File: src/rtl/ieee2fp_5_5_if.sv
// Stream handshake bundle for ieee2fp_5_5: 11-bit IEEE-style input side, 13-bit FloPoCo output side.
interface ieee2fp_5_5_if;
  logic        in_valid;
  logic        in_ready;
  logic [10:0] in_data;
  logic        out_valid;
  logic        out_ready;
  logic [12:0] out_data;

  modport master (
    output in_valid,
    output in_data,
    input  in_ready,
    input  out_valid,
    input  out_data,
    output out_ready
  );

  modport slave (
    input  in_valid,
    input  in_data,
    output in_ready,
    output out_valid,
    output out_data,
    input  out_ready
  );
endinterface

File: src/rtl/ieee2fp_5_5.sv
// ieee2fp_5_5: two-stage IEEE-style (1/5/5, bias 15) to FloPoCo converter with sticky NaN flag and flush counter.
// Optional macro SUBNORMAL_NORM_EN: subnormals with fraction[4]=1 are renormalised instead of flushed to zero.
module ieee2fp_5_5 #(
  parameter int ID = 1
) (
  input  logic          clk,
  input  logic          rst_n,
  ieee2fp_5_5_if.slave  bus,
  input  logic          clear_flags,
  output logic          nan_seen,
  output logic [7:0]    flush_cnt
);

  typedef enum logic [2:0] {
    CLS_ZERO   = 3'd0,
    CLS_SUB    = 3'd1,
    CLS_NORMAL = 3'd2,
    CLS_INF    = 3'd3,
    CLS_NAN    = 3'd4
  } cls_e;

  function automatic cls_e classify(input logic [4:0] exp, input logic [4:0] frac);
    cls_e cls;
    if (exp == 5'd31) begin
      cls = (frac != 5'd0) ? CLS_NAN : CLS_INF;
    end else if (exp == 5'd0) begin
      cls = (frac != 5'd0) ? CLS_SUB : CLS_ZERO;
    end else begin
      cls = CLS_NORMAL;
    end
    return cls;
  endfunction

  // A subnormal that ends up with exc=00 is a flush; renormalised ones are not.
  function automatic logic is_flush(input logic [9:0] mag);
    logic flush;
    flush = (mag[9:5] == 5'd0) && (mag[4:0] != 5'd0);
`ifdef SUBNORMAL_NORM_EN
    flush = flush && !mag[4];
`endif
    return flush;
  endfunction

  function automatic logic [12:0] assemble(input logic sign, input cls_e cls,
                                           input logic [4:0] exp, input logic [4:0] frac);
    logic [12:0] res;
    res = 13'd0;
    case (cls)
      CLS_NORMAL: res = {2'b01, sign, exp, frac};
      CLS_INF:    res = {2'b10, sign, 10'd0};
      CLS_NAN:    res = {2'b11, 1'b0, 10'd0};
      CLS_ZERO:   res = {2'b00, sign, 10'd0};
      CLS_SUB: begin
`ifdef SUBNORMAL_NORM_EN
        if (frac[4]) begin
          res = {2'b01, sign, 5'd0, frac[3:0], 1'b0};
        end else begin
          res = {2'b00, sign, 10'd0};
        end
`else
        res = {2'b00, sign, 10'd0};
`endif
      end
      default:    res = 13'd0;
    endcase
    return res;
  endfunction

  logic        s1_valid_r;
  logic        s1_sign_r;
  cls_e        s1_cls_r;
  logic [4:0]  s1_exp_r;
  logic [4:0]  s1_frac_r;
  logic        s2_valid_r;
  logic [12:0] s2_data_r;
  logic        nan_seen_r;
  logic [7:0]  flush_cnt_r;

  logic        s2_adv_s;
  logic        s1_adv_s;
  logic        in_ready_s;
  logic        in_fire_s;
  cls_e        in_cls_s;
  logic        nan_evt_s;
  logic        flush_evt_s;
  logic [12:0] s1_asm_s;

  // Pipeline advance, input acceptance, capture-time events and S2 assembly.
  always_comb begin
    s2_adv_s    = !s2_valid_r || bus.out_ready;
    s1_adv_s    = !s1_valid_r || s2_adv_s;
    in_ready_s  = rst_n && s1_adv_s;
    in_fire_s   = bus.in_valid && in_ready_s;
    in_cls_s    = classify(bus.in_data[9:5], bus.in_data[4:0]);
    nan_evt_s   = in_fire_s && (in_cls_s == CLS_NAN);
    flush_evt_s = in_fire_s && is_flush(bus.in_data[9:0]);
    s1_asm_s    = assemble(s1_sign_r, s1_cls_r, s1_exp_r, s1_frac_r);
  end

  assign bus.in_ready  = in_ready_s;
  assign bus.out_valid = s2_valid_r;
  assign bus.out_data  = s2_data_r;
  assign nan_seen      = nan_seen_r;
  assign flush_cnt     = flush_cnt_r;

  // Stage 1: sign, class and raw fields of the accepted input.
  always_ff @(posedge clk or negedge rst_n) begin
    if (!rst_n) begin
      s1_valid_r <= 1'b0;
      s1_sign_r  <= 1'b0;
      s1_cls_r   <= CLS_ZERO;
      s1_exp_r   <= 5'd0;
      s1_frac_r  <= 5'd0;
    end else if (s1_adv_s) begin
      s1_valid_r <= bus.in_valid;
      if (bus.in_valid) begin
        s1_sign_r <= bus.in_data[10];
        s1_cls_r  <= in_cls_s;
        s1_exp_r  <= bus.in_data[9:5];
        s1_frac_r <= bus.in_data[4:0];
      end
    end
  end

  // Stage 2: assembled FloPoCo word; holds while the consumer stalls.
  always_ff @(posedge clk or negedge rst_n) begin
    if (!rst_n) begin
      s2_valid_r <= 1'b0;
      s2_data_r  <= 13'd0;
    end else if (s2_adv_s) begin
      s2_valid_r <= s1_valid_r;
      if (s1_valid_r) begin
        s2_data_r <= s1_asm_s;
      end
    end
  end

  // Sticky NaN flag and saturating flush counter; clear wins over a coincident event.
  always_ff @(posedge clk or negedge rst_n) begin
    if (!rst_n) begin
      nan_seen_r  <= 1'b0;
      flush_cnt_r <= 8'd0;
    end else if (clear_flags) begin
      nan_seen_r  <= 1'b0;
      flush_cnt_r <= 8'd0;
    end else begin
      if (nan_evt_s) begin
        nan_seen_r <= 1'b1;
      end
      if (flush_evt_s && (flush_cnt_r != 8'hFF)) begin
        flush_cnt_r <= flush_cnt_r + 8'd1;
      end
    end
  end

  if (ID >= 0) begin : g_chk
    ieee2fp_5_5_chk u_chk (
      .clk         (clk),
      .rst_n       (rst_n),
      .in_ready    (in_ready_s),
      .out_valid   (s2_valid_r),
      .out_ready   (bus.out_ready),
      .out_data    (s2_data_r),
      .s1_valid    (s1_valid_r),
      .clear_flags (clear_flags),
      .nan_seen    (nan_seen_r),
      .flush_cnt   (flush_cnt_r)
    );
  end

endmodule

// Protocol and flag invariants of ieee2fp_5_5.
module ieee2fp_5_5_chk (
  input logic        clk,
  input logic        rst_n,
  input logic        in_ready,
  input logic        out_valid,
  input logic        out_ready,
  input logic [12:0] out_data,
  input logic        s1_valid,
  input logic        clear_flags,
  input logic        nan_seen,
  input logic [7:0]  flush_cnt
);

  a_out_hold: assert property (@(posedge clk) disable iff (!rst_n)
    (out_valid && !out_ready) |=> (out_valid && $stable(out_data)));

  a_ready_only_when_full: assert property (@(posedge clk) disable iff (!rst_n)
    !in_ready |-> (s1_valid && out_valid && !out_ready));

  a_nan_sticky: assert property (@(posedge clk) disable iff (!rst_n)
    (nan_seen && !clear_flags) |=> nan_seen);

  a_cnt_saturates: assert property (@(posedge clk) disable iff (!rst_n)
    ((flush_cnt == 8'hFF) && !clear_flags) |=> (flush_cnt == 8'hFF));

endmodule

File: src/flat_wrapper.sv
// flat-port wrapper written by rule: the top's interface ports become plain ports
module ieee2fp_5_5_flat 
#(
  parameter int ID = 1
)
  (clk, rst_n, clear_flags, nan_seen, flush_cnt, bus_in_valid, bus_in_data, bus_in_ready, bus_out_valid, bus_out_data, bus_out_ready);
  ieee2fp_5_5_if bus_i ();
  input  logic clk;
  input  logic rst_n;
  input  logic clear_flags;
  output logic nan_seen;
  output logic [7:0] flush_cnt;
  input wire logic [$bits(bus_i.in_valid)-1:0] bus_in_valid;
  input wire logic [$bits(bus_i.in_data)-1:0] bus_in_data;
  output wire logic [$bits(bus_i.in_ready)-1:0] bus_in_ready;
  output wire logic [$bits(bus_i.out_valid)-1:0] bus_out_valid;
  output wire logic [$bits(bus_i.out_data)-1:0] bus_out_data;
  input wire logic [$bits(bus_i.out_ready)-1:0] bus_out_ready;
  assign bus_i.in_valid = bus_in_valid;
  assign bus_i.in_data = bus_in_data;
  assign bus_in_ready = bus_i.in_ready;
  assign bus_out_valid = bus_i.out_valid;
  assign bus_out_data = bus_i.out_data;
  assign bus_i.out_ready = bus_out_ready;
  ieee2fp_5_5 #(.ID(ID)) u_core (.clk(clk), .rst_n(rst_n), .bus(bus_i), .clear_flags(clear_flags), .nan_seen(nan_seen), .flush_cnt(flush_cnt));
endmodule
File: config.mk
export PLATFORM = asap7
export DESIGN_NAME = ieee2fp_5_5_flat
export DESIGN_NICKNAME = d
export VERILOG_FILES = /design/src/rtl/ieee2fp_5_5_if.sv /design/src/rtl/ieee2fp_5_5.sv /design/src/flat_wrapper.sv
export SDC_FILE = /design/constraint.sdc
export NUM_CORES = 1
export LEC_CHECK = 0
export BUFFER_PORTS_ARGS = -buffer_cell BUFx2_ASAP7_75t_R
export CORE_AREA = 1.5 1.5 12 12.2
export CORNER = TC
export DETAILED_ROUTE_END_ITERATION = 8
export DIE_AREA = 0 0 13.5 13.7
export PLACE_DENSITY = 0.54
export SYNTH_ARGS = -nofsm -noshare
export SYNTH_HDL_FRONTEND = slang
export SYNTH_SLANG_ARGS = --single-unit
File: constraint.sdc
# times in ps, capacitances in fF
create_clock -name clk -period 780 [get_ports clk]
set_input_delay 117 -clock clk [delete_from_list [all_inputs] [get_ports clk]]
set_output_delay 117 -clock clk [all_outputs]
set_load 1 [all_outputs]
File: asap7_excerpts/config.mk
# Some lines of asap7/config.mk
# A value set with ?= is a default, which the design's own settings replace.
export DONT_USE_CELLS          = *x1p*_ASAP7* *xp*_ASAP7*
export DONT_USE_CELLS          += SDF* ICG*
export IO_PLACER_H             ?= M4
export IO_PLACER_V             ?= M5
export MIN_ROUTING_LAYER       ?= M2
export MIN_CLK_ROUTING_LAYER   ?= M4
export MAX_ROUTING_LAYER       ?= M7
File: asap7_excerpts/tech.lef
# Some lines of asap7/lef/asap7_tech_1x_201209.lef
LAYER M2
  TYPE ROUTING ;
  DIRECTION HORIZONTAL ;
  WIDTH 0.018 ;
  PITCH 0.045 0.036 ;
END M2
LAYER M3
  TYPE ROUTING ;
  DIRECTION VERTICAL ;
  PITCH 0.036 ;
  WIDTH 0.018 ;
END M3
LAYER M4
  TYPE ROUTING ;
  DIRECTION HORIZONTAL ;
  PITCH 0.048 ;
  WIDTH 0.024 ;
END M4
LAYER M5
  TYPE ROUTING ;
  DIRECTION VERTICAL ;
  PITCH 0.048 ;
  WIDTH 0.024 ;
END M5
LAYER M6
  TYPE ROUTING ;
  DIRECTION HORIZONTAL ;
  PITCH 0.064 ;
  WIDTH 0.032 ;
END M6
LAYER M7
  TYPE ROUTING ;
  DIRECTION VERTICAL ;
  PITCH 0.064 ;
  WIDTH 0.032 ;
  TYPE ROUTING ;
  DIRECTION VERTICAL ;
END M7
# Some lines of asap7/lef/asap7sc7p5t_28_R_1x_220121a.lef
SITE asap7sc7p5t
  CLASS CORE ;
  SIZE 0.054 BY 0.270 ;
END asap7sc7p5t
File: asap7_excerpts/setRC.tcl
# Some lines of asap7/setRC.tcl
# kohm/um and fF/um, for estimates until the routed wires are extracted.
set_layer_rc -layer M2 -resistance 4.62311E-02 -capacitance 1.84542E-01
set_layer_rc -layer M3 -resistance 3.63251E-02 -capacitance 1.53955E-01
set_layer_rc -layer M4 -resistance 2.03083E-02 -capacitance 1.89434E-01
set_layer_rc -layer M5 -resistance 1.93005E-02 -capacitance 1.71593E-01
set_layer_rc -layer M6 -resistance 1.18619E-02 -capacitance 1.76146E-01
set_layer_rc -layer M7 -resistance 1.25311E-02 -capacitance 1.47030E-01
set_wire_rc -signal -resistance 3.23151E-02 -capacitance 1.73323E-01
set_wire_rc -clock -resistance 5.13971E-02 -capacitance 1.44549E-01
File: asap7_excerpts/cells.lib
/* Parts of the Liberty data used for synthesis and timing (excerpt, values as in the source).
   Cells: for some kinds of gate, the type with the most total area after synthesis (run 1). It also
   covers part of the worst setup path after synthesis (run 1). Some of that path's arcs have their
   delay table, in full. Where several tables fit an arc's edges, the slowest sets its delay; tables
   that set no delay on this path are left out. Further tables are examples, with their first few
   index points only. Units and nominal conditions, the same in each file, are given once.
   Everything else is left out. */
/* asap7/lib/NLDM/asap7sc7p5t_AO_RVT_TT_nldm_211120.lib.gz */
library (asap7sc7p5t_AO_RVT_TT_nldm_211120) {
  delay_model : table_lookup;
  capacitive_load_unit (1,ff);
  leakage_power_unit : "1pW";
  time_unit : "1ps";
  voltage_unit : "1V";
  nom_temperature : 25;
  nom_voltage : 0.7;
  operating_conditions (PVT_0P7V_25C) {
    process : 1;
    temperature : 25;
    voltage : 0.7;
  }
  lu_table_template (delay_template_7x7_x1) {
    variable_1 : input_net_transition;
    variable_2 : total_output_net_capacitance;
  }
  cell (AOI21x1_ASAP7_75t_R) {
    area : 0.11664;
    pin (Y) {
      direction : output;
      function : "(!A1 * !B) + (!A2 * !B)";
      timing () {
        related_pin : "B";
        timing_sense : negative_unate;
        timing_type : combinational;
        when : "(A1 * !A2)";
        cell_rise (delay_template_7x7_x1) {
          index_1 ("5, 10, 20, 40, 80, 160, 320");
          index_2 ("0.36, 0.72, 1.44, 2.88, 5.76, 11.52, 23.04");
          values ( \
            "8.80199, 10.2761, 13.1697, 18.8431, 30.0584, 52.3643, 96.8933", \
            "10.3047, 11.7541, 14.7002, 20.4118, 31.6265, 53.9589, 98.4339", \
            "13.0771, 14.8806, 17.9231, 23.5692, 34.8207, 57.2122, 101.641", \
            "16.8376, 19.17, 23.2923, 30.0869, 41.5055, 63.7484, 108.211", \
            "21.7051, 24.8988, 30.3837, 39.5375, 54.1464, 77.5279, 121.396", \
            "28.1571, 32.4026, 39.7459, 52.1511, 71.3536, 102.296, 149.052", \
            "36.7224, 42.3474, 52.0501, 68.4358, 94.4841, 135.466, 197.9" \
          );
        }
      }
    }
    pin (A1) {
      direction : input;
      capacitance : 1.11252;
      rise_capacitance : 1.09883;
      fall_capacitance : 1.11252;
    }
    pin (A2) {
      direction : input;
      capacitance : 0.963289;
      rise_capacitance : 0.963289;
      fall_capacitance : 0.962465;
    }
    pin (B) {
      direction : input;
      capacitance : 1.13437;
      rise_capacitance : 1.13437;
      fall_capacitance : 1.1324;
    }
  }
}
/* asap7/lib/NLDM/asap7sc7p5t_OA_RVT_TT_nldm_211120.lib.gz */
library (asap7sc7p5t_OA_RVT_TT_nldm_211120) {
  lu_table_template (delay_template_7x7_x1) {
    variable_1 : input_net_transition;
    variable_2 : total_output_net_capacitance;
  }
  cell (OA211x2_ASAP7_75t_R) {
    area : 0.11664;
    pin (Y) {
      direction : output;
      function : "(A1 * B * C) + (A2 * B * C)";
      timing () {
        related_pin : "A2";
        timing_sense : positive_unate;
        timing_type : combinational;
        cell_rise (delay_template_7x7_x1) {
          index_1 ("5, 10, 20, 40, 80, 160, 320");
          index_2 ("1.44, 2.88, 5.76, 11.52, 23.04, 46.08, 92.16");
          values ( \
            "25.6202, 29.7488, 36.6536, 48.8495, 71.9812, 117.597, 208.579", \
            "26.9436, 31.0814, 37.9788, 50.1807, 73.312, 118.939, 209.918", \
            "29.9906, 34.1595, 41.0495, 53.2659, 76.3967, 122.02, 213", \
            "35.6082, 39.7212, 46.6285, 58.8418, 81.9002, 127.527, 218.516", \
            "43.3734, 47.622, 54.6366, 67.0652, 90.2958, 135.911, 226.918", \
            "53.8112, 58.2052, 65.3006, 77.6609, 101.165, 146.851, 237.911", \
            "66.3498, 71.3217, 78.7288, 91.3359, 114.407, 160.049, 251.19" \
          );
        }
      }
    }
    pin (A1) {
      direction : input;
      capacitance : 0.488092;
      rise_capacitance : 0.483123;
      fall_capacitance : 0.488092;
    }
    pin (A2) {
      direction : input;
      capacitance : 0.516908;
      rise_capacitance : 0.516651;
      fall_capacitance : 0.516908;
    }
    pin (B) {
      direction : input;
      capacitance : 0.393812;
      rise_capacitance : 0.393812;
      fall_capacitance : 0.387549;
    }
    pin (C) {
      direction : input;
      capacitance : 0.404454;
      rise_capacitance : 0.404454;
      fall_capacitance : 0.395856;
    }
  }
  cell (OAI22x1_ASAP7_75t_R) {
    area : 0.1458;
    leakage_power () {
      value : 175.944;
    }
    pin (Y) {
      direction : output;
      function : "(!A1 * !A2) + (!B1 * !B2)";
    }
    pin (A1) {
      direction : input;
      capacitance : 1.07027;
      rise_capacitance : 1.05422;
      fall_capacitance : 1.07027;
    }
    pin (A2) {
      direction : input;
      capacitance : 1.2082;
      rise_capacitance : 1.2082;
      fall_capacitance : 1.20629;
    }
    pin (B1) {
      direction : input;
      capacitance : 0.978748;
      rise_capacitance : 0.977069;
      fall_capacitance : 0.978748;
    }
    pin (B2) {
      direction : input;
      capacitance : 1.12179;
      rise_capacitance : 1.12179;
      fall_capacitance : 1.1063;
    }
  }
}
/* asap7/lib/NLDM/asap7sc7p5t_SEQ_RVT_TT_nldm_220123.lib */
library (asap7sc7p5t_SEQ_RVT_TT_nldm_220123) {
  power_lut_template (passive_power_template_7x1) {
    variable_1 : input_transition_time;
  }
  cell (DFFASRHQNx1_ASAP7_75t_R) {
    area : 0.37908;
    leakage_power () {
      value : 288.555;
    }
    pin (QN) {
      direction : output;
      function : "IQN";
    }
    pin (CLK) {
      direction : input;
      capacitance : 0.462899;
      rise_capacitance : 0.462899;
      fall_capacitance : 0.461096;
      internal_power () {
        when : "(!D * !RESETN * !SETN * !QN)";
        rise_power (passive_power_template_7x1) {
          index_1 ("5, 10");
          values ( \
            "0.267014, 0.264108" \
          );
        }
      }
    }
    pin (D) {
      direction : input;
      capacitance : 0.561679;
      rise_capacitance : 0.561679;
      fall_capacitance : 0.558755;
    }
    pin (RESETN) {
      direction : input;
      capacitance : 0.73979;
      rise_capacitance : 0.73979;
      fall_capacitance : 0.737324;
    }
    pin (SETN) {
      direction : input;
      capacitance : 1.07945;
      rise_capacitance : 1.07724;
      fall_capacitance : 1.07945;
    }
    ff (IQN,IQNN) {
      clear : "!SETN";
      clocked_on : "CLK";
      next_state : "!D";
      preset : "!RESETN";
    }
  }
}
/* asap7/lib/NLDM/asap7sc7p5t_SIMPLE_RVT_TT_nldm_211120.lib.gz */
library (asap7sc7p5t_SIMPLE_RVT_TT_nldm_211120) {
  lu_table_template (delay_template_7x7_x1) {
    variable_1 : input_net_transition;
    variable_2 : total_output_net_capacitance;
  }
  power_lut_template (power_template_7x7_x1) {
    variable_1 : input_transition_time;
    variable_2 : total_output_net_capacitance;
  }
  cell (NOR2x1_ASAP7_75t_R) {
    area : 0.08748;
    leakage_power () {
      value : 82.0628;
    }
    pin (Y) {
      direction : output;
      function : "(!A * !B)";
      internal_power () {
        related_pin : "B";
        rise_power (power_template_7x7_x1) {
          index_1 ("5, 10, 20");
          index_2 ("0.72, 1.44, 2.88");
          values ( \
            "0.228081, 0.232551, 0.235763", \
            "0.22085, 0.227728, 0.229636", \
            "0.215885, 0.21955, 0.223622" \
          );
        }
      }
    }
    pin (A) {
      direction : input;
      capacitance : 1.00136;
      rise_capacitance : 0.963743;
      fall_capacitance : 1.00136;
    }
    pin (B) {
      direction : input;
      capacitance : 1.01718;
      rise_capacitance : 1.01718;
      fall_capacitance : 1.01471;
    }
  }
  cell (OR5x1_ASAP7_75t_R) {
    area : 0.11664;
    pin (Y) {
      direction : output;
      function : "(A) + (B) + (C) + (D) + (E)";
      timing () {
        related_pin : "E";
        timing_sense : positive_unate;
        timing_type : combinational;
        cell_fall (delay_template_7x7_x1) {
          index_1 ("5, 10, 20, 40, 80, 160, 320");
          index_2 ("0.72, 1.44, 2.88, 5.76, 11.52, 23.04, 46.08");
          values ( \
            "45.4282, 49.9858, 57.2298, 69.0952, 89.6148, 127.793, 202.651", \
            "46.5301, 51.051, 58.3369, 70.1981, 90.7104, 128.885, 203.747", \
            "48.4148, 52.9409, 60.2208, 72.0801, 92.6114, 130.787, 205.631", \
            "51.6454, 56.1852, 63.4548, 75.3126, 95.836, 134.026, 208.878", \
            "56.4926, 61.1164, 68.4875, 80.4544, 101.062, 139.182, 214.048", \
            "62.7173, 67.5539, 75.1443, 87.3886, 108.389, 146.953, 221.826", \
            "71.0968, 76.2651, 84.3625, 97.1768, 118.579, 157.382, 232.573" \
          );
        }
      }
    }
    pin (A) {
      direction : input;
      capacitance : 0.516661;
      rise_capacitance : 0.516661;
      fall_capacitance : 0.515297;
    }
    pin (B) {
      direction : input;
      capacitance : 0.469667;
      rise_capacitance : 0.458156;
      fall_capacitance : 0.469667;
    }
    pin (C) {
      direction : input;
      capacitance : 0.468006;
      rise_capacitance : 0.456165;
      fall_capacitance : 0.468006;
    }
    pin (D) {
      direction : input;
      capacitance : 0.468636;
      rise_capacitance : 0.457041;
      fall_capacitance : 0.468636;
    }
    pin (E) {
      direction : input;
      capacitance : 0.505944;
      rise_capacitance : 0.493509;
      fall_capacitance : 0.505944;
    }
  }
}
== After elaboration in Yosys (flattened, before gate mapping) ==
Index checks and enable logic that the tools add are counted.

* Bits of input ports: 16
* Bits in registers: 38
* Output and inout bits: 24
* Logic and storage cells: 44

* Reductions and logical operators: 18
* Add/subtract/negate cells: 1
* Multiplexer cells: 9
* Equal/unequal tests: 7

{| class="wikitable"
|+ Operators by type and width
! operator !! count
|-
| 13-bit one-hot mux with 4 select lines || 1
|-
| 8-bit two-way mux || 2
|-
| 3-bit two-way mux || 3
|-
| 8-bit by 1-bit adder with 8-bit output, second input constant || 1
|-
| 8-bit != test, second input constant || 1
|-
| 3-bit by 2-bit == test with 1-bit output, second input constant || 2
|-
| 3-bit == test, second input constant || 2
|-
| 1-bit logical AND || 6
|-
| 5-bit == test, second input constant || 1
|-
| 5-bit logical NOT || 1
|-
| 5-bit nonzero test || 1
|-
| 2-bit AND reduction || 2
|-
| 2-bit nonzero test || 2
|-
| 3-bit by 1-bit == test with 1-bit output, second input constant || 1
|-
| 3-bit logical NOT || 1
|-
| 1-bit two-way mux || 3
|-
| 1-bit logical NOT || 2
|-
| 1-bit logical OR || 2
|-
| 2-bit OR reduction || 1
|}

== Longest topological paths before layout ==
Gate-level depths: netlist (run 1).

* Depth in word-level cells: 9
* Mapped depth: 5
* Gate-level depth less buffers: 4

== Least setup slack after synthesis (run 1) ==
No wires, ideal clock.

* Path type: in2reg
* From: input bus_in_data[9]
* To: register u_core.flush_cnt_r[6] (netlist: u_core.flush_cnt[6])
* Stages on the path: 4
* Path slack: 470.9 ps
* Required time: 760.4 ps
* Arrival: 289.5 ps
* Setup time: 19.6 ps
* Buffers on the path: 0
* Cell sequence: OR5x1 -> AOI21x1 -> AND5x2 -> OA211x2

* Word-level cells in the longest chain between the ends: 5

{| class="wikitable"
|+ Ends and longest elaborated chain
! what !! line !! text
|-
| start: declaration || flat_wrapper.sv:14 || <nowiki>input wire logic [$bits(bus_i.in_data)-1:0] bus_in_data;</nowiki>
|-
| 5-bit logical NOT || ieee2fp_5_5.sv:37 || <nowiki>flush = (mag[9:5] == 5'd0) && (mag[4:0] != 5'd0);</nowiki>
|-
| 1-bit logical AND || ieee2fp_5_5.sv:37 ||
|-
| 1-bit logical AND || ieee2fp_5_5.sv:96 || <nowiki>flush_evt_s = in_fire_s && is_flush(bus.in_data[9:0]);</nowiki>
|-
| 1-bit logical AND || ieee2fp_5_5.sv:150 || <nowiki>if (flush_evt_s && (flush_cnt_r != 8'hFF)) begin</nowiki>
|-
| 2-bit nonzero test (no line) || n/a ||
|-
| end signal: assignment || ieee2fp_5_5.sv:151 || <nowiki>flush_cnt_r <= flush_cnt_r + 8'd1;</nowiki>
|-
| end: declaration || ieee2fp_5_5.sv:77 || <nowiki>logic [7:0] flush_cnt_r;</nowiki>
|}

Every way passes these cells.
A chain may end at the register's enable or synchronous reset.

== Worst setup path after layout (run 1) ==
* From: input rst_n
* To: output bus_in_ready

* Word-level cells in the longest chain between the ends: 1

{| class="wikitable"
|+ Ends and longest elaborated chain
! what !! line !! text
|-
| start: declaration || flat_wrapper.sv:9 || <nowiki>input logic rst_n;</nowiki>
|-
| 1-bit logical AND || ieee2fp_5_5.sv:92 || <nowiki>in_ready_s = rst_n && s1_adv_s;</nowiki>
|-
| end: declaration || flat_wrapper.sv:15 || <nowiki>output wire logic [$bits(bus_i.in_ready)-1:0] bus_in_ready;</nowiki>
|}

Every way passes these cells.

== Use of the excerpt's cells after synthesis (run 1) ==
{| class="wikitable"
|+ Cells by type
! cell !! count !! area of all instances (um^2)
|-
| DFFASRHQNx1 || 38 || 14.405
|-
| NOR2x1 || 18 || 1.575
|-
| OAI22x1 || 10 || 1.458
|-
| OA211x2 || 4 || 0.467
|-
| OR5x1 || 4 || 0.467
|-
| AOI21x1 || 3 || 0.350
|-
| types not in the excerpt (21) || 95 || 8.223
|-
| all cells || 172 || 26.944
|}

== Cell delays on the worst setup path before layout (run 1) ==
No wires, ideal clock.

* Path type: in2reg
* Input arrival: 117.0 ps

{| class="wikitable"
|+ Arcs
! cell !! pins !! transitions !! slew at the input (ps) !! fanout !! load capacitance (fF) !! arc delay (ps) !! output arrival (ps)
|-
| OR5x1 || E to Y || fall to fall || 0.0 || 3 || 2.24 || 52.9 || 169.9
|-
| AOI21x1 || B to Y || fall to rise || 27.2 || 8 || 7.21 || 42.9 || 212.8
|-
| AND5x2 || D to Y || rise to rise || 69.2 || 2 || 1.34 || 50.1 || 262.9
|-
| OA211x2 || A2 to Y || rise to rise || 17.2 || 1 || 0.56 || 26.6 || 289.5
|}

* Arrival: 289.5 ps
* Required time: 760.4 ps
* Path slack: 470.9 ps

==> reports/qor.yml, run 1 <==
outcome:
  run_status: "finished clean"
cts:
  clkSinkCount: 38
  clk_path_buf_depth: 2
  clk_pin_slew_ps: 39
  post_cts_resized: 0
  cts-root-buf: "BUFx2"
  clk_latency_ps: 55
  cts_tree: "built"
  hold_buffers: 0
  htreeDepth: 2
  cts_setup_buffers: 0
  numCtsBuffers: 5
timing:
  setup_ws_ps: 389.5
  period_needed_ps: 390.5
  timing.final.crit_share_pct: 50.07
  worstMarginPinSlew_ps: 158.3
  hold_violations: 0
  finalSetupViolations: 0
  holdWs_ps: 53.68
  slew_violations: 0
  fmax_mhz: 2561
  skew_ps: 5.598
  setup_tns_ps: 0
  maxSlewHeadroom_pct: 50.53
  rsz0062_at_grt: "false"
placed_design:
  place_area_um2: 33.39
  hpwl_um: 421.6
  place_ws_ps: 386.6
  port_buffers: 39
  gp_routability_congestion: 0.5035
critical_path:
  reg2regPathDepth: 4
  end_kind: "primary output"
  max_stage_delay_ps: 58
  cp_num_buf_inv: 3
  cp_cell_sequence: "BUFx2 -> BUFx3 -> AND2x2 -> BUFx2"
  cp_data_required_time_ps: 663
  cp.depth: 4
  slowest_stage: "BUFx3"
  start_kind: "input pin"
  crit_top_cell: "BUFx2"
  worstPathMaxFanout: 23
  cp_top_family: "buffers and inverters"
  crit_type: "input pin to primary output"
  arrival_ps: 274
floorplanning:
  dieArea_um2: 185.0
  rows: 39
  design.core.area_um2: 110.3
  die_w_um: 13.50
  io-pin-count: 40
  dieHeight_um: 13.70
  start_util_pct: 24.43
grt:
  grt_pass1_vias: 1716
  grt_overflow: 0
  grt_start_max_net_pins: 27
  grtUsageTotal_pct: 3.673
  grt_pass1_wl_um: 873
final_layout:
  multiInputGateArea_um2: 10.80
  num-nets-final: 267
  finish.instance_area_um2: 34.00
  antenna_cells: 0
  fill_cells: 542
  seqCellArea_um2: 14.41
  area_growth_pct: 26.19
  final_layout_size_suffix_gt1_share_pct: 25.79
detailed_routing:
  postRouteAntennaNets: 0
  drc: 0
  dr.pass1.iters: 2
  routed-via-count: 1828
  dr.first_iter.drc_count: 88
  vias_per_cell: 5.539
  drt-total-wl_um: 548
  wl_per_cell_um: 1.661
synth:
  syn_area_um2: 26.94
  ys_types: 27
  synthFlopType: "DFFASRHQNx1"
  postSynthCellCount: 172
  async_flop_share_pct: 100.0
  synth-seq-cells: 38
  synth_top_area_share_pct: 53.46
  synthTopCellsByCount: "DFFASRHQNx1, INVx1, NOR2x1"
  yosysTopAreaCell: "DFFASRHQNx1"
  yosysMostFrequentCell: "DFFASRHQNx1"
  yosysSeqAreaShare_pct: 53.46
  syn_area_per_cell_um2: 0.1567
  synthTopCellsByArea: "DFFASRHQNx1, NOR2x1, OAI22x1"
  synth_warnings: 1
power_and_ir_drop:
  p_per_area_nw_per_um2: 3219
  pwr-share-clk_pct: 26.9
  p_sw_share_pct: 36.72
  ir_drop_mv: 1.027
  p_switching_mw: 0.04019
  seq_power_share_pct: 50.0
  design_power_total_mw: 0.1094
  p_leak_nw: 19.72
  p_int_mw: 0.06924
  power_frac_comb_pct: 23.1
min_path:
  hold_path_class: "register to register"
  holdPathStages: 1
flow_run:
  drv_cap: 0
-- cell families after synthesis --
family,after synthesis,synth area share (%)
flip-flops,38,53.46
AND/OR/NAND/NOR,54,19.64
XOR/XNOR,1,0.5952
AO/OA/AOI/OAI,43,19.86
other,1,0.1623
buffers and inverters,35,6.277
-- through the flow --
step                      cells  util (%)
after floorplan             209         -
after global placement      322     30.27
after detailed placement    322     30.27
after CTS                   330     30.82
after global routing        330     30.82
final                       330     30.82
-- per-layer routing --
layer	wire length, um	track usage [%]	up-vias
M7	0	0	-
M1	-	-	707
M3	238	6.337	96
M5	29	1.590	0
M6	0	0	0
M4	41	1.596	25
M2	239	8.691	1000
-- cells in the final DEF, fill, tap and decap left out, types with 4 or more instances in the layout --
cell | netlist | final
NAND2x1 | 5 | 5
OR3x1 | 6 | 6
OAI22x1 | 10 | 10
OR5x1 | 4 | 4
BUFx2 | 4 | 44
TIEHIx1 | 1 | 38
NOR2x1 | 18 | 18
AND3x1 | 9 | 9
INVx1 | 30 | 30
OA21x2 | 4 | 4
OA211x2 | 4 | 4
OR4x1 | 5 | 5
DFFASRHQNx1 | 38 | 38
AO21x1 | 15 | 15
-- area by class of cell --
| cell class | count | share of cell area [%] |
|---|---|---|
| clock buffer | 5 | 1.072 |
| clock inverter | 3 | 0.7290 |
| inverter | 30 | 3.859 |
| multi-input combinational | 98 | 31.78 |
| sequential | 38 | 42.37 |
| tap | 78 | 6.690 |
| tie | 38 | 4.889 |
| timing repair buffer | 40 | 8.619 |
-- path summary, 6_finish.rpt --
check | start | end | slack [ps]
hold reg to reg | u_core.s1_frac_r[4] | u_core.bus.out_data[4] | 54
hold / removal | u_core.s1_frac_r[4] | u_core.bus.out_data[4] | 54
min in group asynchronous | rst_n | u_core.bus.out_data[8] | 63
setup reg to reg | u_core.s1_valid_r | u_core.flush_cnt[4] | 468
max in group asynchronous | rst_n | u_core.s1_valid_r | 629
setup / recovery | rst_n | bus_in_ready | 389
-- sequential cells by signal, indices dropped and copies added, names as in the netlist --
| signal | cells |
|---|---|
| u_core.bus.out_data | 13 |
| u_core.s1_cls_r | 3 |
| u_core.flush_cnt | 8 |
| u_core.s1_exp_r | 5 |
| u_core.s1_frac_r | 5 |
| u_core.s1_sign_r | 1 |
| u_core.nan_seen | 1 |
| u_core.bus.out_valid | 1 |
| u_core.s1_valid_r | 1 |
-- power groups by stage --
| stage | Combinational (mW) | Clock [mW] | Sequential, mW |
|---|---|---|---|
| after floorplan | 0.0171 | 0 | 0.0557 |
| after global placement | 0.0255 | 0 | 0.0564 |
| after detailed placement | 0.0257 | 0 | 0.0564 |
| after CTS | 0.0257 | 0.0301 | 0.0548 |
| after global routing | 0.0272 | 0.0324 | 0.0553 |
| final | 0.0253 | 0.0295 | 0.0547 |
-- worst reg2reg max path, stage delays in order, from the launching register on --
cell         delay, ps
DFFASRHQNx1         86
OA31x2              69
OA211x2             86
NAND3x1             28
OA211x2             31
(Power assumes the default switching activity.)
==> inputs of run 2 (changes only) <==
PLACE_DENSITY = 0.55   (was 0.54)
clock period = 340 ps   (was 780 ps; I/O delays follow)
==> run 2 against run 1 <==
Flip-flop and latch count unchanged. Worst hold slack worse by 43 ps. Sequential power up 130%. Register-to-register slack worse by 400 ps. Combinational power up 130%. First-iteration DRC count down 41%. Critical endpoint unchanged. Non-clock buffer count up 3. Global-route usage up 0.091 points. Largest power group unchanged. Final cell count up 0.30%. Critical path depth down 1. Utilization up 0.16 points.
==> reports/qor.yml, run 2 (same netlist as run 1, synthesis figures left out) <==
timing:
  maxSlewHeadroom_pct: 65.56  # +15 points
  finalSetupViolations: 0  # unchanged
  setup_tns_ps: 0  # unchanged
  rsz0062_at_grt: "false"
  worstMarginPinSlew_ps: 110.2  # -48.10 ps
  holdWs_ps: 10.21  # -43.47 ps
  slew_violations: 0  # unchanged
  skew_ps: 4.330  # -1.267 ps
  timing.final.crit_share_pct: 81.38
  hold_violations: 0  # unchanged
  fmax_mhz: 3614
  period_needed_ps: 276.7
power_and_ir_drop:
  ir_drop_mv: 2.064  # +100%
  p_leak_nw: 19.96  # +1.2%
  p_per_area_nw_per_um2: 7282  # +130%
  design_power_total_mw: 0.2489  # +130%
cts:
  cts-root-buf: "BUFx2"
  clk_path_buf_depth: 2  # unchanged
  clkSinkCount: 38  # unchanged
  post_cts_resized: 0  # unchanged
  clk_pin_slew_ps: 31  # -8 ps
  numCtsBuffers: 5  # unchanged
  clk_latency_ps: 51  # -4 ps
  htreeDepth: 2  # unchanged
  cts_tree: "built"
floorplanning:
  dieHeight_um: 13.70  # unchanged
  start_util_pct: 24.43  # unchanged
  rows: 39  # unchanged
  design.core.area_um2: 110.3  # unchanged
  die_w_um: 13.50  # unchanged
  dieArea_um2: 185.0  # unchanged
  io-pin-count: 40  # unchanged
placed_design:
  hpwl_um: 428.2  # +1.6%
  place_area_um2: 33.56  # +0.52%
  gp_routability_congestion: 0.5211  # +3.5%
  port_buffers: 39  # unchanged
detailed_routing:
  dr.first_iter.drc_count: 52  # -41%
  wl_m2_um: 225  # -5.9%
  dr_wl_m3_um: 244  # +2.5%
  wl_m4_um: 49  # +20%
  drc: 0  # unchanged
  postRouteAntennaNets: 0  # unchanged
  wl_per_cell_um: 1.650  # -0.67%
  vias_per_cell: 5.550  # +0.19%
  drt-total-wl_um: 546  # -0.36%
  routed-via-count: 1837  # +0.49%
  dr.pass1.iters: 4  # +2
min_path:
  hold_path_class: "input pin to register"
  holdPathStages: 2  # +1
grt:
  grt_overflow: 0  # unchanged
  grtUsageTotal_pct: 3.763  # +0.091 points
  grt_start_max_net_pins: 33  # +22%
  grt_pass1_vias: 1796  # +4.7%
  grt_pass1_wl_um: 897  # +2.7%
final_layout:
  final_util_pct: 30.98  # +0.16 points
  multiInputGateArea_um2: 10.80  # unchanged
  num-nets-final: 270  # +1.1%
  final_layout_size_suffix_gt1_share_pct: 26.09  # +0.29 points
  final_common_cell: "BUFx2"
  antenna_cells: 0  # unchanged
  area_growth_pct: 26.84
  fill_cells: 524  # -3.3%
  layout_common_cells: "BUFx2, DFFASRHQNx1, TIEHIx1, INVx1, NOR2x1"
  seqCellArea_um2: 14.41  # unchanged
  largest_register_ffs: 13  # unchanged
  finish.instance_area_um2: 34.18  # +0.51%
critical_path:
  end_kind: "primary output"
  crit_type: "register to primary output"
  timing.reg2reg.setup_slack_ps: 68  # -400 ps
  start_kind: "register"
  cp_data_required_time_ps: 289  # -374 ps
  reg2regPathDepth: 4  # unchanged
  arrival_ps: 226  # -48 ps
  worstPathMaxFanout: 5  # -78%
flow_run:
  drv_cap: 0  # unchanged
outcome:
  run_status: "finished clean"
-- run 2: repair_timing --
item / in CTS / in global routing
hold buffers: 1 / 0
endpoints found under the hold margin: 6 / 0
setup buffers: 0 / 0
-- run 2: layout make-up --
| class | count | area share (%) |
|---|---|---|
| Sequential cell | 38 | 42.15 |
| Multi-Input combinational cell | 98 | 31.61 |
| Timing Repair Buffer | 43 | 9.300 |
| Tap cell | 78 | 6.655 |
| Tie cell | 38 | 4.863 |
| Inverter | 30 | 3.840 |
| Clock buffer | 6 | 1.578 |
-- run 2: report_power, final --
part	internal (mW)	switching [mW]	total [mW]
combinational	0.0273	0.0318	0.0591
clock	0.0249	0.0391	0.0640
sequential	0.114	0.0123	0.126
-- run 2: critical path, stage by stage, from the launching register on --
cell and delay [ps]:
DFFASRHQNx1 83, OR3x1 47, AND2x2 25, BUFx2 19
-- run 2: worst paths after layout --
check                                          from                endpoint
worst min register to register   u_core.s1_exp_r[1]  u_core.bus.out_data[6]
worst max register to register  u_core.flush_cnt[0]     u_core.flush_cnt[4]
worst max-delay path              u_core.s1_valid_r            bus_in_ready
max in group asynchronous                     rst_n     u_core.s1_frac_r[4]
worst min-delay path                  bus_out_ready    u_core.bus.out_valid
min in group asynchronous                     rst_n     u_core.flush_cnt[6]
-- run 2: per-stage QoR --
stage	worst slack (ps)	cells
floorplan	78.75	209
global placement	65.96	324
detailed placement	63.02	324
CTS	59.50	331
global route	50.87	331
finish	63.30	331
-- run 2: layer usage --
layer | global-route usage [%] | share of wire, % | vias to the layer above
M1 | - | - | 711
M2 | 8.647 | 41 | 1006
M3 | 6.704 | 45 | 97
M4 | 1.746 | 9.0 | 23
M5 | 1.525 | 4.8 | 0
M6 | 0 | 0 | 0
M7 | 0 | 0 | -
==> inputs of run 3 (changes only) <==
PLACE_DENSITY = 0.54   (was 0.55)
clock period = 265 ps   (was 340 ps; I/O delays follow)
==> run 3 against run 2 <==
Count of clock-buffer cells in the layout up 1. Critical endpoint unchanged. Largest cell class unchanged. Sequential power up 27%. Final area up 5.8%. Combinational power up 40%. Clock power up 70%. Utilization up 1.8 points.
==> reports/qor.yml, run 3 (same netlist as run 1, synthesis figures left out) <==
cts:
  htreeDepth: 2  # unchanged
  clk_latency_ps: 54  # +3 ps
  cts_tree: "built"
  clk_pin_slew_ps: 36  # +6 ps
  clkSinkCount: 38  # unchanged
  cts-root-buf: "BUFx2"
  numCtsBuffers: 5  # unchanged
  clk_path_buf_depth: 2  # unchanged
critical_path:
  reg2regPathDepth: 6  # +2
  critPathLaunch: "u_core.bus.out_valid"
  start_kind: "register"
  arrival_ps: 218  # -8 ps
  timing.reg2reg.setup_slack_ps: 12  # -56 ps
  cp_data_required_time_ps: 225  # -64 ps
  r2r_start: "u_core.s1_valid_r"
  cp-endpoint: "bus_in_ready"
  crit_type: "register to primary output"
  end_kind: "primary output"
  worstPathMaxFanout: 2  # -3
  reg2reg_to: "u_core.bus.out_data[3]"
power_and_ir_drop:
  p_leak_nw: 23.09  # +16%
  pwr-share-clk_pct: 31.0  # +5.3 points
  power_frac_comb_pct: 23.5  # -0.2 points
  ir_drop_mv: 2.552  # +24%
  p_int_mw: 0.2374  # +43%
  p_sw_share_pct: 32.66  # -0.75 points
  p_switching_mw: 0.1152  # +38%
  seq_power_share_pct: 45.5  # -5.1 points
  p_per_area_nw_per_um2: 9751  # +34%
grt:
  grt_start_max_net_pins: 35  # +6.1%
  grtUsageTotal_pct: 3.948  # +0.19 points
  grt_pass1_wl_um: 937  # +4.5%
  grt_overflow: 0  # unchanged
  grt_pass1_vias: 1866  # +3.9%
placed_design:
  hpwl_um: 448.9  # +4.8%
  gp_routability_congestion: 0.5136  # -1.4%
  port_buffers: 39  # unchanged
outcome:
  run_status: "finished clean"
final_layout:
  final_common_cell: "BUFx2"
  area_growth_pct: 34.20
  num-nets-final: 290  # +7.4%
  layout_common_cells: "BUFx2, DFFASRHQNx1, TIEHIx1, INVx1"
  largest_register_ffs: 13  # unchanged
  final_layout_size_suffix_gt1_share_pct: 32.00  # +5.9 points
  antenna_cells: 0  # unchanged
  final_util_pct: 32.78  # +1.8 points
detailed_routing:
  drt-total-wl_um: 582  # +6.6%
  drc: 0  # unchanged
  postRouteAntennaNets: 0  # unchanged
  vias_per_cell: 5.538  # -0.21%
  routed-via-count: 1955  # +6.4%
  dr.pass1.iters: 3  # -1
  wl_per_cell_um: 1.649  # about the same
  dr.first_iter.drc_count: 44  # -15%
floorplanning:
  dieArea_um2: 185.0  # unchanged
  rows: 39  # unchanged
  design.core.area_um2: 110.3  # unchanged
  dieHeight_um: 13.70  # unchanged
  die_w_um: 13.50  # unchanged
  start_util_pct: 24.43  # unchanged
  io-pin-count: 40  # unchanged
timing:
  maxSlewHeadroom_pct: 68.98  # +3.4 points
  slew_violations: 0  # unchanged
  finalSetupViolations: 0  # unchanged
  period_needed_ps: 257.4
  holdWs_ps: 1.725  # -8.484 ps
  timing.final.crit_share_pct: 97.13
  fmax_mhz: 3885
  rsz0062_at_grt: "true"
  worstMarginPinSlew_ps: 99.26  # -10.96 ps
  skew_ps: 5.437  # +1.107 ps
  hold_violations: 0  # unchanged
flow_run:
  drv_cap: 0  # unchanged
min_path:
  hold_path_class: "input pin to register"
==> run 3: cell types whose count changed in the layout (fill, tap and decap cells not counted), sizes merged <==
cell  previous run  this run
BUF             49        70
INV             30        31
==> run 3: how the worst min path moves through the flow <==
stage                    from                     end  slack (ps)  depth (start not counted)
4_1_cts        bus_in_data[8]      u_core.s1_exp_r[3]         0.2                          2
3_5_place_dp            rst_n     u_core.flush_cnt[6]          43                          1
6_report         bus_in_valid       u_core.s1_valid_r           2                          3
3_3_place_gp            rst_n     u_core.flush_cnt[6]          43                          1
2_1_floorplan           rst_n  u_core.bus.out_data[0]          19                          0
5_1_grt          bus_in_valid       u_core.s1_valid_r        0.01                          3
==> run 3: stage by stage <==
| step | power [mW] | setup TNS, ps | setup slack, ps | cell area, um2 | std cells |
|---|---|---|---|---|---|
| floorplan | 0.2143 | 0 | 3.745 | 28.56 | 209 |
| finish | 0.3526 | 0 | 7.609 | 36.16 | 353 |
| CTS | 0.3545 | 0 | 1.111 | 35.75 | 348 |
| global route | 0.3674 | -1.074 | -1.074 | 36.16 | 353 |
| detailed placement | 0.2450 | 0 | 10.23 | 34.35 | 333 |
| global placement | 0.2445 | 0 | 14.31 | 34.35 | 333 |
==> run 3: cell type report <==
class / count / area (um2)
Fill cell: 546 / 74.15
Sequential cell: 38 / 14.41
Multi-Input combinational cell: 98 / 10.80
Timing Repair Buffer: 63 / 4.855
Tap cell: 78 / 2.274
Tie cell: 38 / 1.662
Inverter: 30 / 1.312
Clock buffer: 7 / 0.7727
Clock inverter: 1 / 0.07290
==> run 3: what timing repair did <==
action                                  CTS  global route
hold buffers                              4             3
endpoints found under the hold margin     6             3
gates resized for setup                   0             1
cloned                                    0             0
endpoints found under the setup margin    1             1
pin swaps                                 1             1
setup buffers                             3             2
==> run 3: critical path: stages, from the launching register on <==
cell         delay, ps
DFFASRHQNx1         69
BUFx3               25
OR3x1               29
AND2x2              22
BUFx3               18
==> run 3: power by group through the flow <==
stage	registers [mW]	clock network (mW)	logic [mW]
floorplan	0.164	0	0.0503
global placement	0.165	0	0.0792
detailed placement	0.165	0	0.0797
CTS	0.161	0.111	0.0827
global route	0.162	0.116	0.0893
finish	0.160	0.109	0.0830
==> run 3: layer usage <==
| layer | vias up | global-route usage, % | wire length (um) |
|---|---|---|---|
| M1 | 753 | - | - |
| M2 | 1088 | 8.635 | 228 |
| M3 | 92 | 7.741 | 285 |
| M4 | 22 | 1.768 | 48 |
| M5 | 0 | 1.182 | 20 |
| M6 | 0 | 0 | 0 |
| M7 | - | 0 | 0 |
